### src/rtl/decode_stage.sv
// decode_stage: MIPS D-stage with F/D register, bypassed GRF, forwarding, branch/jump resolution
module decode_stage #(
  parameter logic [31:0] PC_RESET = 32'h0000_3000
) (
  input  logic        clk,
  input  logic        reset,
  input  logic        D_EN,
  input  logic [31:0] v_PC_I,
  input  logic [31:0] instrI,
  input  logic        W_WE,
  input  logic [4:0]  W_A3,
  input  logic [31:0] W_WD,
  input  logic [1:0]  FWD_RS_SEL,
  input  logic [1:0]  FWD_RT_SEL,
  input  logic [31:0] v_M_fwd,
  input  logic [31:0] v_E_fwd,
  output logic [31:0] v_PC_D,
  output logic [31:0] instrD,
  output logic [31:0] v_RS_D,
  output logic [31:0] v_RT_D,
  output logic [31:0] v_EXT_D,
  output logic        b_taken,
  output logic [31:0] v_NPC
);
  logic [31:0] r_pc, r_instr;
  logic [31:0] r_grf [32];
  logic [5:0]  w_op;
  logic [4:0]  w_rs, w_rt;
  logic [15:0] w_imm;
  logic [31:0] w_rs_grf, w_rt_grf, w_br_off;
  logic        w_wr, w_br, w_j, w_jr;
  assign w_op  = r_instr[31:26];
  assign w_rs  = r_instr[25:21];
  assign w_rt  = r_instr[20:16];
  assign w_imm = r_instr[15:0];
  assign w_wr  = W_WE && (W_A3 != 5'd0);
  // F/D pipeline register; D_EN low holds the current instruction
  always_ff @(posedge clk or posedge reset) begin
    if (reset) begin
      r_pc    <= PC_RESET;
      r_instr <= '0;
    end else if (D_EN) begin
      r_pc    <= v_PC_I;
      r_instr <= instrI;
    end
  end
  // register file; $0 is never written so it stays zero
  always_ff @(posedge clk or posedge reset) begin
    if (reset) begin
      for (int i = 0; i < 32; i++) r_grf[i] <= '0;
    end else if (w_wr) begin
      r_grf[W_A3] <= W_WD;
    end
  end
  // write-first read: a same-cycle W-stage write is visible immediately
  assign w_rs_grf = (w_rs == 5'd0) ? '0 : (w_wr && W_A3 == w_rs) ? W_WD : r_grf[w_rs];
  assign w_rt_grf = (w_rt == 5'd0) ? '0 : (w_wr && W_A3 == w_rt) ? W_WD : r_grf[w_rt];
  assign v_RS_D = (FWD_RS_SEL == 2'd1) ? v_M_fwd : (FWD_RS_SEL == 2'd2) ? v_E_fwd : w_rs_grf;
  assign v_RT_D = (FWD_RT_SEL == 2'd1) ? v_M_fwd : (FWD_RT_SEL == 2'd2) ? v_E_fwd : w_rt_grf;
  assign v_EXT_D = (w_op == 6'b001101) ? {16'h0, w_imm} :
                   (w_op == 6'b001111) ? {w_imm, 16'h0} : {{16{w_imm[15]}}, w_imm};
  assign w_br_off = {{14{w_imm[15]}}, w_imm, 2'b00};
  assign w_br = ((w_op == 6'b000100) && (v_RS_D == v_RT_D)) ||
                ((w_op == 6'b000101) && (v_RS_D != v_RT_D));
  assign w_j  = (w_op == 6'b000010) || (w_op == 6'b000011);
  assign w_jr = (w_op == 6'b000000) && (r_instr[5:0] == 6'b001000);
  assign b_taken = w_br || w_j || w_jr;
  assign v_NPC = w_br ? r_pc + 32'd4 + w_br_off :
                 w_j  ? {r_pc[31:28], r_instr[25:0], 2'b00} :
                 w_jr ? v_RS_D : v_PC_I + 32'd4;
  assign v_PC_D = r_pc;
  assign instrD = r_instr;
endmodule

### config.mk
export PLATFORM = asap7
export DESIGN_NAME = decode_stage
export DESIGN_NICKNAME = d
export VERILOG_FILES = /design/src/rtl/decode_stage.sv
export SDC_FILE = /design/constraint.sdc
export NUM_CORES = 2
export LEC_CHECK = 0
export BUFFER_PORTS_ARGS = -buffer_cell BUFx2_ASAP7_75t_R
export CAP_MARGIN = 20
export CORE_ASPECT_RATIO = 1.5
export CORE_MARGIN = 1
export CORE_UTILIZATION = 55
export CORNER = BC
export CTS_BUF_LIST = BUFx16f_ASAP7_75t_R
export DETAILED_ROUTE_END_ITERATION = 16
export PLACE_DENSITY = 0.75
export SLEW_MARGIN = 25
export SYNTH_ARGS = -nofsm -noshare
export SYNTH_HDL_FRONTEND = slang
export SYNTH_SLANG_ARGS = --single-unit
### constraint.sdc
# times in ps, capacitances in fF
create_clock -name clk -period 4260 [get_ports clk]
set_input_delay 213 -clock clk [delete_from_list [all_inputs] [get_ports clk]]
set_output_delay 213 -clock clk [all_outputs]
set_load 1 [all_outputs]
==> metrics.yaml <==
status:
  status: "finished, final reports clean"
clock_network:
  insertion_delay_ps: 75
  numCtsBuffers: 51
  clock-sinks: 1056
  htreeDepth: 2
  cts-root-buf: "BUFx16f"
  clk_path_buf_depth: 3
  cts_resized: 0
  clk_pin_slew_ps: 16
  tritoncts: "done"
  post-cts-setup-buffers: 0
  hold_buffers: 0
worst_setup_path:
  rr_startpoint: "instrD[18]"
  cp-startpoint: "instrD[16]"
  crit_end: "v_NPC[6]"
  cp.required_ps: 4047
  critical_path_class: "reg2out"
  arrival_ps: 961
  cp-start-kind: "flip-flop"
  worst-path-max-fanout: 119
  ff2ff_path_depth: 4
  endpoint_kind: "primary output"
  worstReg2RegEnd: "instrD[18]"
  r2r_setup_slack_ps: 3882
cells_and_area:
  antenna_cells: 0
  fin_area_um2: 1140
  fillers: 10300
  final_core_util_pct: 58.5
  area_growth_pct: 5.94
  final_nets: 9251
  drive_gt1_share_pct: 34.3
die:
  die_y_um: 56.2
  num_io_pins: 366
  fp.coreArea_um2: 1950
  fp.dieArea_um2: 2140
  dieWidth_um: 38.1
  rows: 200
  start_util_pct: 55.2
drt:
  wl_m2_mm: 9.35
  drt-initial-drc-count: 2683
  drtAntennaViolNets: 0
  routed_wl_mm: 38.4
  num_vias: 90500
  dr_wl_m4_mm: 7.99
  wl_per_cell_um: 3.99
  wl_m3_mm: 18.5
  viasPerCell: 9.41
  first_pass_iters: 6
  drcViolationCount: 0
sta:
  fin_crit_sh_pct: 27.6
  finalSetupViolCount: 0
  fmax_ghz: 0.851
  skew_ps: 0
  worstMarginPinSlew_ps: 289
  fin_crit_ps: 1174
  finalSetupTns_ps: 0
  finalHoldViolCount: 0
  maxSlewViolCount: 0
  relSlewSlack_pct: 9.73
  rsz0062_at_grt: "no"
yosys:
  synth-async-reset-ratio_pct: 100
  yosysTopAreaCell: "DFFASRHQNx1"
  syn_avg_cell_area_um2: 0.129
  ys_types: 49
  synth_top_area_share_pct: 37.2
  netlist_area_um2: 1080
  synth_warnings: 1
  ys_seq_area_share_pct: 37.2
  synth_top_flop_cell: "DFFASRHQNx1"
  syn-instance-count: 8307
  synth_commonest_cells: "NAND2x1 (1488), OA21x2 (1172), DFFASRHQNx1 (1056), AO21x1 (778), BUFx2 (772)"
  ys_ff_latch: 1056
  yosysMostFrequentCell: "NAND2x1"
  synth.top_cells.by_area: "DFFASRHQNx1 (37%), NAND2x1 (12%), OA21x2 (11%)"
placed_design:
  place_area_um2: 1110
  dp_hpwl_mm: 23.9
  port_buffers: 365
  place_congestion: 0.662
job:
  cap_violations: 0
pwr:
  powerDensity_nw_per_um2: 1140
  vdd_ir_drop_max_mv: 0.545
  p_leak_nw: 621
min_path:
  holdCritPathClass: "reg2reg"
global_route:
  grt_max_degree: 150
  grt_pass1_wl_mm: 52.3
  globalRoute.totalOverflow: 0
  grt_pass1_vias: 75300
  track_usage_pct: 20.7
worst max-delay path: stages, from the launching register on:
cell         delay (ps)
DFFASRHQNx1          69
BUFx3                46
BUFx6f               46
BUFx3                49
BUFx6f               56
AND2x2               53
AO21x1               17
AO221x1              21
AO22x1               20
AO221x1              29
AOI22x1              15
AOI211x1             16
XNOR2x2              27
OR4x1                33
OR3x1                26
OR4x2                65
NAND2x2              69
OA21x2               31
BUFx2                14
area by class of cell:
class | count | area [µm²] | share of cell area [%]
multi-input combinational | 5835 | 589 | 51.7
sequential | 1056 | 400 | 35.1
tie | 1056 | 46.2 | 4.05
timing repair buffer | 495 | 43.7 | 3.83
inverter | 581 | 25.6 | 2.25
clock buffer | 53 | 17.0 | 1.49
tap | 501 | 14.6 | 1.28
clock inverter | 37 | 2.95 | 0.258
cell families (layout without fill, tap and decap cells):
kind of cell / Yosys count / count (layout) / share of synthesized area [%]
AOI/OAI and AO/OA: 3100 / 3100 / 31.2
and+or+nand+nor: 2596 / 2596 / 21.4
buffers and inverters: 1415 / 1166 / 8.12
DFF: 1056 / 1056 / 37.2
xor gates and xnor gates: 131 / 131 / 1.95
adders and majority gates: 8 / 8 / 0.111
other: 1 / 1056 / 0.00407
metrics by stage:
step / hold WS [ps] / setup slack (ps) / power (mW) / std cells
5_1_grt: 49.5 / 3121 / 1.32 / 9614
2_1_floorplan: 46.9 / 1333 / 0.997 / 9362
6_report: 48.2 / 3086 / 1.30 / 9614
3_3_place_gp: 47.7 / 3165 / 1.03 / 9506
4_1_cts: 48.3 / 3155 / 1.28 / 9597
3_5_place_dp: 47.9 / 3155 / 1.03 / 9507
worst min-delay path by stage:
stage,start,endpoint,slack (ps),cells after the start
floorplan,r_grf[385],r_grf[385],47,2
global placement,r_grf[392],r_grf[392],48,2
detailed placement,r_grf[769],r_grf[769],48,2
CTS,r_grf[471],r_grf[471],48,2
global route,r_grf[459],r_grf[459],50,2
finish,r_grf[471],r_grf[471],48,2
cells in the final DEF (no fill, tap or decap), types with 22 or more instances in the layout:
| cell type | count |
|---|---|
| NAND2x1 | 1473 |
| OA21x2 | 1172 |
| DFFASRHQNx1 | 1056 |
| TIEHIx1 | 1056 |
| AO21x1 | 778 |
| OA211x2 | 665 |
| INVx1 | 581 |
| AND2x2 | 396 |
| BUFx2 | 364 |
| OR3x1 | 326 |
| AND3x1 | 175 |
| XNOR2x2 | 104 |
| AO221x1 | 98 |
| BUFx3 | 85 |
| BUFx16f | 69 |
| NOR2x1 | 55 |
| OAI21x1 | 52 |
| AO22x1 | 50 |
| OR2x2 | 49 |
| AO32x1 | 46 |
| AOI22x1 | 44 |
| OA22x2 | 43 |
| AOI21x1 | 36 |
| AND4x1 | 34 |
| BUFx6f | 28 |
| XOR2x2 | 26 |
| OAI22x1 | 26 |
| AOI221x1 | 22 |
flip-flops by register name (all words and copies together), names as in the netlist:
signal  cells
instrD     32
r_grf     992
v_PC_D     32
layer usage:
metal / up-vias / global-route usage, % / share of wire (%)
M1: 29100 / - / -
M2: 49400 / 41.3 / 24
M3: 10600 / 42.4 / 48
M4: 1328 / 10.1 / 21
M5: 62 / 8.05 / 6.5
M6: 2 / 0 / 0.14
M7: - / 0 / 0.0026
power by group:
part	switching, mW	total (mW)	internal, mW	leakage (nW)
Combinational	0.249	0.528	0.278	472
Sequential	0.0704	0.513	0.443	130
Clock	0.139	0.257	0.118	18.9
No activity file was read; power rests on OpenSTA's default activity.
